[src/rtl/segment_reader.sv]
// segment_reader: captures a 16-bit word of four 4-bit segments and streams it out
// one segment per valid/ready transfer, with active-low cumulative clear flags.
// Optional feature: define SEGMENT_READER_PARITY_EN to add the `par` output
// (even parity of L). The default build has no `par` port.
module segment_reader (
    input  logic        clk,
    input  logic        rst,
    input  logic        start,
    input  logic [15:0] word,
    input  logic        ready,
    output logic [3:0]  L,
    output logic [1:0]  A,
    output logic        valid,
    output logic        busy,
    output logic        done,
    output logic [3:0]  Clr
`ifdef SEGMENT_READER_PARITY_EN
    ,
    output logic        par
`endif
);

    typedef enum logic [1:0] {
        StIdle = 2'd0,
        StSend = 2'd1,
        StDone = 2'd2
    } state_e;

    state_e      state;
    logic [15:0] shadow;
    logic [1:0]  a_next;

    // Index of the segment that follows the one currently on the lane
    always_comb begin
        a_next = A + 2'd1;
    end

    // Transfer FSM; every output is a register written here
    always_ff @(posedge clk) begin
        if (rst) begin
            state  <= StIdle;
            shadow <= 16'h0000;
            L      <= 4'h0;
            A      <= 2'd0;
            valid  <= 1'b0;
            busy   <= 1'b0;
            done   <= 1'b0;
            Clr    <= 4'b1111;
        end else begin
            unique case (state)
                StIdle: begin
                    done <= 1'b0;
                    if (start) begin
                        // The shadow copy isolates the transfer from later changes on `word`
                        shadow <= word;
                        L      <= word[3:0];
                        A      <= 2'd0;
                        Clr    <= 4'b1111;
                        valid  <= 1'b1;
                        busy   <= 1'b1;
                        state  <= StSend;
                    end
                end
                StSend: begin
                    // valid is always high here, so ready alone marks acceptance
                    if (ready) begin
                        Clr[A] <= 1'b0;
                        if (A == 2'd3) begin
                            // A stays at 3; it only returns to 0 on a new start
                            valid <= 1'b0;
                            done  <= 1'b1;
                            state <= StDone;
                        end else begin
                            A <= a_next;
                            L <= shadow[{a_next, 2'b00} +: 4];
                        end
                    end
                end
                StDone: begin
                    done  <= 1'b0;
                    busy  <= 1'b0;
                    state <= StIdle;
                end
                default: begin
                    state <= StIdle;
                    valid <= 1'b0;
                    busy  <= 1'b0;
                    done  <= 1'b0;
                end
            endcase
        end
    end

`ifdef SEGMENT_READER_PARITY_EN
    // Parity follows the registered lane, so it is aligned with L every cycle
    assign par = ^L;
`endif

endmodule

[config.mk]
export PLATFORM = asap7
export DESIGN_NAME = segment_reader
export DESIGN_NICKNAME = d
export VERILOG_FILES = /design/src/rtl/segment_reader.sv
export SDC_FILE = /design/constraint.sdc
export NUM_CORES = 1
export LEC_CHECK = 0
export BUFFER_PORTS_ARGS = -buffer_cell BUFx2_ASAP7_75t_R
export CAP_MARGIN = 25
export CORE_MARGIN = 2
export CORE_UTILIZATION = 40
export CORNER = TC
export CTS_CLUSTER_SIZE = 10
export DETAILED_ROUTE_END_ITERATION = 8
export GPL_ROUTABILITY_DRIVEN = 1
export GPL_TIMING_DRIVEN = 0
export PLACE_DENSITY = 0.58
export SLEW_MARGIN = 20
export SYNTH_ARGS = -nofsm -noshare
export SYNTH_HDL_FRONTEND = slang
export SYNTH_SLANG_ARGS = --single-unit
[constraint.sdc]
# times in ps, capacitances in fF
create_clock -name clk -period 451 [get_ports clk]
set_clock_uncertainty 15 [all_clocks]
set_input_delay 0 -clock clk [delete_from_list [all_inputs] [get_ports clk]]
set_output_delay 0 -clock clk [all_outputs]
set_load 1 [all_outputs]
After elaboration in Yosys (flattened, before gate mapping)
Cells that the tools add are included.

storage, ports and cells
  flip-flop bits (word level) = 31
  input bits = 20
  output and inout bits = 13
  logic and storage cells = 56

operators by class
  add/subtract/negate cells = 1
  $lt $le $gt $ge = 2
  eq/ne operators = 7
  shifts and indexed selects = 1
  muxes and demuxes = 22
  bitwise gates (word level) = 4
  reductions and logical operators = 11

operator list
  operator                                                           number
  2-to-1 mux 4 bit                                                   5
  one-hot mux 4 bit (2 select lines)                                 2
  variable part select 16 x 5 -> 4 bit                               1
  2-to-1 mux 2 bit                                                   6
  != test 2 bit, second input constant                               4
  one-hot mux 2 bit (2 select lines)                                 2
  AND reduction 4 bit                                                2
  AND reduction 2 bit                                                3
  AND reduction 3 bit                                                2
  AND 4 bit                                                          1
  == test 2 bit, second input constant                               2
  2-to-1 mux 1 bit                                                   4
  NOT 4 bit                                                          1
  < comparator 2 x 3 -> 1 bit, second input constant                 1
  one-hot mux 1 bit (3 select lines)                                 1
  adder 2 x 1 -> 2 bit, second input constant                        1
  demux 1 bit (select 2 bit)                                         1
  == test 2 x 1 -> 1 bit, second input constant                      1
  greater-or-equal comparator 2 x 1 -> 1 bit, second input constant  1
  zero test 2 bit                                                    1
  NOT 1 bit                                                          2
  one-hot mux 1 bit (2 select lines)                                 1
  nonzero test 2 bit                                                 1
  OR reduction 2 bit                                                 1
  logical AND 1 bit                                                  1

Depth between registers and ports, before layout
Gate-level depths: netlist of run 1.

  word-level depth = 8
  gate-level depth with buffers = 5
  depth with buffers taken out = 4

Worst setup path before layout of run 1
Ideal clock, no wire load.

  kind = reg-to-reg
  from = reg state[0]
  to = reg L[0]
  setup time = 20.3 ps
  data arrival time = 188.4 ps
  slack = 227.3 ps
  cell stages (with the launch flop) = 5
  buffers on the path = 0
  clock period less this slack = 223.7 ps
  cells stage by stage = DFFHQNx1 > AND2x2 > AO31x2 > AND4x1 > AO32x2

between the ends
  cells in the longest elaborated chain, start to end = 3
  elaborated cells on any way between the ends = 8
  those cells by class = eq/ne (4); mux (1); reduce/logical (3)

RTL lines
  element                                                               line  RTL
  from (decl)                                                           29    state_e state;
  from (signal assigned)                                                41    state <= StIdle;
  from (signal assigned)                                                61    state <= StSend;
  from (signal assigned)                                                72    state <= StDone;
  == test 2 x 1 -> 1 bit or zero test 2 bit (tied branches)             50    unique case (state)
  != test 2 bit (no source line) or nonzero test 2 bit (tied branches)  -
  AND reduction 4 bit (no source line)                                  -
  to (signal assigned)                                                  56    L <= word[3:0];
  to (signal assigned)                                                  75    L <= shadow[{a_next, 2'b00} +: 4];
  to (decl)                                                             11    output logic [3:0] L,

Several ways; a longest one is shown, not always the timed one.
A chain may end at the register's enable or synchronous reset.

Final worst setup path of run 1
  from = reg state[1]
  to = reg shadow[9]

between the ends
  cells in the longest elaborated chain, start to end = 2

RTL lines
  element                               line  RTL
  zero test 2 bit                       50
  AND reduction 2 bit (no source line)  -
  to (signal assigned)                  55    shadow <= word;
  to (decl)                             30    logic [15:0] shadow;

Every way passes these cells.

==> results.py, run 1 <==
metrics = {
    "clock_network": {
        "cts.path.max_buffers": 2,
        "cts_resized": 0,
        "clk_latency_ps": 51,
        "numCtsBuffers": 5,
        "cts_setup_buffers": 0,
        "clock-sinks": 31,
        "clkTransAtPathRegs_ps": 29,
        "cts_max_level": 2,
        "cts_hold_buf": 54,
        "cts_tree": "built",
        "cts-root-buf": "BUFx2",
    },
    "sta": {
        "finalSetupTns_ps": 0,
        "rsz0062_at_grt": "false",
        "fmax_ghz": 3.80,
        "worst_pin_slew_ps": 66.0,
        "hold_viol": 0,
        "slew_violations": 0,
        "fin_crit_sh": 0.584,
        "finalSetupViolations": 0,
        "period_minus_slack_ps": 263,
        "relSlewSlack": 0.794,
    },
    "flow_run": {
        "cap_violations": 0,
    },
    "synthesis": {
        "ys_ff_latch": 31,
        "avgSynthCellArea_sq_um": 0.132,
        "syn_nets": 184,
        "syn_inst": 164,
        "seq_area_frac_synth": 0.418,
        "syn_area_sq_um": 21.6,
        "yosys_warnings": 1,
        "synth_cell_types": 26,
    },
    "setup_path": {
        "max_stage_delay_ps": 80,
        "critical_path_required_ps": 483,
        "slowest_stage": "DFFHQNx1",
        "path_max_fanout": 10,
        "start_kind": "register",
        "end_kind": "register",
        "critPathArrivalTime_ps": 295,
        "crit_type": "register to register",
        "cp_top_family": "flip-flops",
        "path_buf_inv": 2,
        "path_cells": "NAND3x2 -> BUFx2 -> NAND2x1 -> OA211x2 -> BUFx2",
        "crit_path_frequent_cell": "BUFx2",
    },
    "drt": {
        "wl_um": 498,
        "viasPerCell": 5.99,
        "first_pass_iters": 2,
        "drc": 0,
        "routed-via-count": 1846,
        "drtIter0Drc": 19,
        "ant_nets": 0,
        "wl_per_cell_um": 1.62,
    },
    "placement": {
        "routabilityCongestion": 0.553,
        "dp.cells": 247,
        "placed_area_sq_um": 25.4,
        "port_buffers": 31,
        "hpwlAfterDp_um": 353,
    },
    "cells_and_area": {
        "fill_cells": 292,
        "fin_nets": 277,
        "drive_above_1_share": 0.566,
        "num_antenna_cells": 0,
        "fin_area_sq_um": 29.8,
        "areaGrowthSynthToFinish_pct": 38.0,
        "instances_no_fill": 308,
    },
    "die": {
        "placementRows": 26,
        "ios": 33,
        "chipHeight_um": 11.4,
        "dieArea_sq_um": 129,
        "core-area_sq_um": 51.2,
        "die_width_um": 11.4,
        "initial_core_util": 0.423,
    },
    "grt": {
        "grt_pass1_vias": 1828,
        "grt-ovfl-total": 0,
        "grtUsageTotal": 0.0504,
        "grt_max_degree": 11,
        "grt_pass1_wl_um": 821,
    },
    "power_and_ir_drop": {
        "leakage_nw": 25.9,
        "power.density_mw_per_mm2": 5930,
        "ir_drop_v": 0.00102,
    },
    "min_path": {
        "hold_class": "input port to register",
    },
    "outcome": {
        "outcome": "completed",
    },
}
## logic make-up after synthesis
group                  Yosys count  synth area share
AOI/OAI and AO/OA               48             0.257
buffers and inverters           35             0.107
and+or+nand+nor                 50             0.218
DFF                             31             0.418
## Yosys cell counts (all sizes together)
cell    count  area (sq um)
AND2        4         0.350
AND3        5         0.437
AND4        7         0.758
AO21        9         0.787
AO31        1         0.233
AO32        5         0.627
AOI21       2         0.233
AOI211      1         0.175
AOI22       1         0.146
BUF        12          1.20
DFFHQN     31          9.04
INV        23          1.11
NAND2      26          2.27
NAND3       1         0.292
NOR2        2         0.175
OA21        2         0.204
OA211      23          2.68
OAI21       4         0.467
OR2         1        0.0875
OR3         4         0.350
## power by group
part / leakage [nW] / total (W) / internal (W) / switching [W]
clock network: 0.409 / 0.0000393 / 0.0000135 / 0.0000258
logic: 18.5 / 0.0000454 / 0.0000260 / 0.0000194
registers: 6.95 / 0.0000922 / 0.0000882 / 0.00000401
total: 25.9 / 0.000177 / 0.000128 / 0.0000492
## layout make-up
class | instances | area [sq um] | area share
inverters | 23 | 1.11 | 0.0371
flip-flops and latches | 31 | 9.04 | 0.303
repair buffers | 86 | 6.27 | 0.210
clock buffers | 6 | 0.437 | 0.0147
well taps | 52 | 1.52 | 0.0508
multi-input cells | 98 | 10.3 | 0.344
plain buffers | 12 | 1.20 | 0.0401
## through the flow
stage                util  setup WS, ps  hold WS [ps]  power (W)
global route        0.583           176          2.77   0.000182
floorplan               -           227          4.40   0.000123
finish              0.583           188          2.29   0.000177
global placement    0.496           213          9.99   0.000131
CTS                 0.582           190         0.839   0.000177
detailed placement  0.496           213          10.7   0.000132
## worst reg2reg max path, stage by stage (launching register included)
cell      delay, ps
DFFHQNx1         80
NAND3x2          42
BUFx2            51
NAND2x1          16
OA211x2          37
BUFx2            20
## layout by cell type, fill, tap and decap left out, types with 2 or more instances in the layout
| cell type | Yosys | layout |
|---|---|---|
| AND2x2 | 4 | 4 |
| AND3x1 | 5 | 5 |
| AND4x1 | 4 | 4 |
| AND4x2 | 3 | 3 |
| AO21x1 | 9 | 9 |
| AO32x1 | 2 | 2 |
| AO32x2 | 3 | 3 |
| AOI21x1 | 2 | 2 |
| BUFx2 | 7 | 99 |
| BUFx6f | 4 | 4 |
| DFFHQNx1 | 31 | 31 |
| INVx1 | 20 | 20 |
| INVx2 | 2 | 2 |
| NAND2x1 | 26 | 26 |
| NOR2x1 | 2 | 2 |
| OA211x2 | 23 | 23 |
| OA21x2 | 2 | 2 |
| OAI21x1 | 4 | 4 |
| OR3x1 | 4 | 4 |
## worst paths after layout
check	startpoint	end	slack, ps	depth (start not counted)
max	state[1]	shadow[9]	188	5
min	rst	done	2	5
max reg2reg	state[1]	shadow[9]	188	5
min reg2reg	Clr[2]	Clr[2]	37	1
## sequential cells by signal, indices dropped and copies added, names as in the netlist
register  cells
A             2
Clr           4
L             4
busy          1
done          1
shadow       16
state         2
valid         1
## routing by layer
layer,vias up,wire length (um),global-route usage
M1,748,-,-
M2,993,197,0.102
M3,80,239,0.101
M4,25,39,0.0231
M5,0,21,0.0189
M6,0,0,0
M7,-,0,0
Note: power is estimated with default switching activity, not from simulation.
==> run 2, diff against run 1 <==
Settings changed: PLACE_DENSITY 0.58 to 0.61.
Clock period 451 ps to 230 ps, I/O delays scaled along.
==> results.py, run 2 (synthesis results as in run 1) <==
metrics = {
    "setup_path": {
        "r2r_slack_ps": 6,
        "r2r-start": "state[0]",
        "crit_start": "state[0]",
        "path_max_fanout": 5,
        "end_kind": "register",
        "critPathArrivalTime_ps": 247,
        "start_kind": "register",
        "critical_path_required_ps": 253,
        "crit_type": "register to register",
    },
    "drt": {
        "drtIter0Drc": 44,
        "dr_wl_m4_um": 46,
        "drc": 0,
        "wl_per_cell_um": 1.63,
        "first_pass_iters": 2,
        "ant_nets": 0,
        "routed-via-count": 1808,
        "wl_um": 513,
        "wirelength_m2_um": 196,
        "wl_m3_um": 249,
        "viasPerCell": 5.74,
    },
    "sta": {
        "hold_viol": 0,
        "finalSetupViolations": 0,
        "fmax_ghz": 4.47,
        "relSlewSlack": 0.841,
        "worst_pin_slew_ps": 50.8,
        "period_minus_slack_ps": 224,
        "rsz0062_at_grt": "true",
        "fin_crit_sh": 0.973,
        "slew_violations": 0,
        "holdWs_ps": 7.78,
    },
    "cells_and_area": {
        "largest_register": "shadow",
        "num_antenna_cells": 0,
        "fin_nets": 283,
        "largest_reg_flops": 16,
        "drive_above_1_share": 0.586,
        "reg_top3": "shadow x16, Clr x4, L x4",
        "final_common_cell": "BUFx2",
        "fill_cells": 303,
        "utilization": 0.604,
        "mostFrequentLayoutCells": "BUFx2, DFFHQNx1, NAND2x1",
        "seq_area_sq_um": 9.05,
        "areaGrowthSynthToFinish_pct": 42.9,
        "multi_input_area_sq_um": 10.3,
    },
    "flow_run": {
        "cap_violations": 0,
    },
    "clock_network": {
        "numCtsBuffers": 5,
        "clkTransAtPathRegs_ps": 30,
        "cts_max_level": 2,
        "clock-sinks": 31,
        "cts.path.max_buffers": 2,
        "cts_tree": "built",
        "cts-root-buf": "BUFx2",
        "clk_latency_ps": 50,
    },
    "die": {
        "chipHeight_um": 11.4,
        "initial_core_util": 0.423,
        "core-area_sq_um": 51.2,
        "placementRows": 26,
        "die_width_um": 11.4,
        "dieArea_sq_um": 129,
        "ios": 33,
    },
    "power_and_ir_drop": {
        "power.density_mw_per_mm2": 12100,
        "total_power_w": 0.000373,
        "ir_drop_v": 0.00318,
        "leakage_nw": 27.5,
    },
    "grt": {
        "grt_pass1_vias": 1848,
        "grtUsageTotal": 0.0511,
        "grt_max_degree": 11,
        "grt-ovfl-total": 0,
        "grt_pass1_wl_um": 848,
    },
    "outcome": {
        "outcome": "completed",
    },
    "placement": {
        "hpwlAfterDp_um": 358,
        "port_buffers": 31,
        "routabilityCongestion": 0.545,
    },
    "min_path": {
        "hold_class": "input port to register",
        "hp-start": "ready",
    },
}
## run 2: worst max-delay path, cell delays in order (launching register included)
cell and delay [ps]:
DFFHQNx1 65, BUFx6f 25, INVx4 8, BUFx3 21, OA211x2 37, AOI22x1 15
AO32x1 25
## run 2: worst paths after layout
kind         endpoint  depth (start not counted)
min              A[0]                          6
min reg2reg    Clr[3]                          1
max              L[1]                          6
max reg2reg      L[1]                          6
## run 2: per-layer routing
metal  GRT usage  share of wire
M7             0              0
M5        0.0173          0.041
M2         0.100           0.38
M6             0              0
M3         0.105           0.49
M4        0.0263          0.090
## run 2: final cells by class
| class | count | share of cell area |
|---|---|---|
| Tap cell | 52 | 0.0491 |
| Sequential cell | 31 | 0.293 |
| Multi-Input combinational cell | 98 | 0.335 |
| Inverter | 23 | 0.0368 |
| Timing Repair Buffer | 92 | 0.223 |
| Clock buffer | 7 | 0.0222 |
| Buffer | 12 | 0.0411 |
## run 2: what timing repair did
action / CTS / global route
setup buffers: 2 / 2
gates resized for setup: 2 / 7
pin swaps: 1 / 0
hold endpoints to repair: 27 / 0
hold buffers: 56 / 0
cloned: 0 / 1
endpoints found under the setup margin: 18 / 8
## run 2: where the power goes
| part | leakage (nW) | switching (W) | internal (W) |
|---|---|---|---|
| Clock | 0.784 | 0.0000531 | 0.0000482 |
| Sequential | 7.00 | 0.00000738 | 0.000173 |
| Combinational | 19.7 | 0.0000389 | 0.0000520 |
## run 2: stage by stage
| step | instances | setup TNS (ps) | area, sq um | setup slack [ps] |
|---|---|---|---|---|
| after CTS | 312 | 0 | 30.4 | 1.21 |
| final | 315 | 0 | 30.9 | 6.30 |
| after floorplan | 164 | 0 | 21.6 | 6.30 |
| after global placement | 247 | -86.9 | 25.4 | -7.10 |
| after global routing | 315 | -0.920 | 30.9 | -0.879 |
| after detailed placement | 247 | -93.6 | 25.4 | -7.93 |
==> run 3, diff against run 2 <==
Settings changed: ABC_AREA from default to 1, CORE_UTILIZATION 40 to 30, PLACE_DENSITY 0.61 to 0.48.
==> results.py, run 3 <==
metrics = {
    "power_and_ir_drop": {
        "total_power_w": 0.000372,
        "leakage_nw": 27.1,
        "power.density_mw_per_mm2": 11400,
        "ir_drop_v": 0.00206,
    },
    "cells_and_area": {
        "fin_nets": 293,
        "instances_no_fill": 338,
        "areaGrowthSynthToFinish_pct": 40.0,
        "mostFrequentLayoutCells": "BUFx2, DFFHQNx1, NAND2x1",
        "multi_input_area_sq_um": 12.1,
        "reg_top3": "shadow x16, Clr x4, L x4",
        "seq_area_sq_um": 9.07,
        "fill_cells": 412,
        "fin_area_sq_um": 32.6,
        "num_antenna_cells": 0,
        "drive_above_1_share": 0.533,
        "final_common_cell": "BUFx2",
        "largest_reg_flops": 16,
        "largest_register": "shadow",
    },
    "drt": {
        "drtIter0Drc": 34,
        "wl_per_cell_um": 1.51,
        "routed-via-count": 1732,
        "viasPerCell": 5.12,
        "wl_um": 510,
        "drc": 0,
        "ant_nets": 0,
        "first_pass_iters": 2,
    },
    "placement": {
        "routabilityCongestion": 0.522,
        "port_buffers": 31,
        "placed_area_sq_um": 27.4,
        "dp.cells": 271,
        "hpwlAfterDp_um": 379,
    },
    "sta": {
        "holdWs_ps": 2.28,
        "rsz0062_at_grt": "true",
        "finalSetupViolations": 0,
        "hold_viol": 0,
        "fin_crit_sh": 0.993,
        "period_minus_slack_ps": 228,
        "fmax_ghz": 4.38,
        "slew_violations": 0,
        "worst_pin_slew_ps": 66.4,
        "relSlewSlack": 0.793,
        "finalSetupTns_ps": 0,
    },
    "clock_network": {
        "clk_latency_ps": 51,
        "numCtsBuffers": 5,
        "clock-sinks": 31,
        "cts_tree": "built",
        "cts-root-buf": "BUFx2",
        "cts_max_level": 2,
        "cts.path.max_buffers": 2,
        "clkTransAtPathRegs_ps": 32,
    },
    "grt": {
        "grtUsageTotal": 0.0395,
        "grt-ovfl-total": 0,
        "grt_pass1_vias": 1692,
        "grt_max_degree": 11,
        "grt_pass1_wl_um": 829,
    },
    "die": {
        "initial_core_util": 0.308,
        "ios": 33,
        "die_width_um": 12.8,
        "placementRows": 32,
        "dieArea_sq_um": 164,
        "chipHeight_um": 12.8,
        "core-area_sq_um": 75.6,
    },
    "min_path": {
        "hold_class": "input port to register",
    },
    "synthesis": {
        "syn_area_sq_um": 23.3,
        "yosys_warnings": 1,
        "seq_area_frac_synth": 0.388,
        "syn_nets": 196,
        "async_reset_ff_frac": 0,
        "syn_inst": 176,
        "synth_top_cells_by_area": "DFFHQNx1, NAND2x1, NOR2x1, OA211x2, OA21x2",
        "yosys-top-cells-count": "DFFHQNx1, NAND2x1, INVx1",
        "synthFlopType": "DFFHQNx1",
        "synth_cell_types": 23,
        "synth_largest_area_cell": "DFFHQNx1",
        "yosysMostFrequentCell": "DFFHQNx1",
        "ys_ff_latch": 31,
        "avgSynthCellArea_sq_um": 0.132,
        "synth_top_area_frac": 0.388,
    },
    "flow_run": {
        "cap_violations": 0,
    },
    "setup_path": {
        "slowest_stage": "DFFHQNx2",
        "critical_path_required_ps": 261,
        "path_max_fanout": 10,
        "end_kind": "register",
        "start_kind": "register",
        "critPathArrivalTime_ps": 259,
        "path_cells": "NAND3x2 -> BUFx6f -> AOI211x1 -> NAND2x1 -> AOI21x1",
        "crit_type": "register to register",
        "max_stage_delay_ps": 81,
    },
    "outcome": {
        "outcome": "completed",
    },
}
[run 3: changes by cell type after synthesis, moves of 4 or more]
cell,previous run,this run
OA211x2,23,12
OA21x2,2,13
AND3x1,5,1
NAND3x1,0,4
AOI21x1,2,9
NOR3x1,0,4
AND4x1,4,0
NOR2x1,2,18
AO21x1,9,3
[run 3: cells by family after synthesis]
family,synth area share
buffers and inverters,0.0939
DFF,0.388
and+or+nand+nor,0.294
AOI/OAI and AO/OA,0.224
[run 3: layout make-up]
class                   count  area share
flip-flops and latches     31       0.278
plain buffers               9      0.0318
well taps                  64      0.0572
clock buffers               8      0.0206
multi-input cells         110       0.372
inverters                  26      0.0367
repair buffers             90       0.204
[run 3: path summary, 6_finish.rpt]
check        cells after the start  endpoint  slack (ps)     start
min reg2reg                      3    Clr[2]          45    Clr[2]
min                              5      L[2]           2       rst
max reg2reg                      5      L[3]           2  state[0]
max                              5      L[3]           2  state[0]
[run 3: routing by layer]
metal,track usage,vias to the layer above,wire (um)
M1,-,759,-
M5,0.0144,0,25
M7,0,-,0
M4,0.0186,23,34
M6,0,0,0
M3,0.0733,59,226
M2,0.0867,891,224
[run 3: timing repair]
action | CTS | global route
pin swaps | 5 | 10
hold endpoints to repair | 29 | 1
hold buffers | 52 | 1
setup buffers | 1 | 5
resized for setup | 3 | 2
setup endpoints to repair | 16 | 14
[run 3: metrics by stage]
| stage | utilization | setup WS, ps |
|---|---|---|
| final | 0.431 | 1.64 |
| after detailed placement | 0.363 | -17.4 |
| after CTS | 0.424 | -1.38 |
| after floorplan | - | 0.538 |
| after global routing | 0.431 | -5.79 |
| after global placement | 0.363 | -16.9 |
[run 3: critical path, delay by kind of cell (launching register included)]
kind	cells	cell delay (ps)
and+or+nand+nor	2	62
DFF	1	81
buffers and inverters	1	32
AOI/OAI and AO/OA	2	32
[run 3: report_power, final]
part / switching [W] / total, W / internal [W]
Combinational: 0.0000468 / 0.0000960 / 0.0000492
Sequential: 0.00000735 / 0.000180 / 0.000173
Clock: 0.0000540 / 0.0000961 / 0.0000421
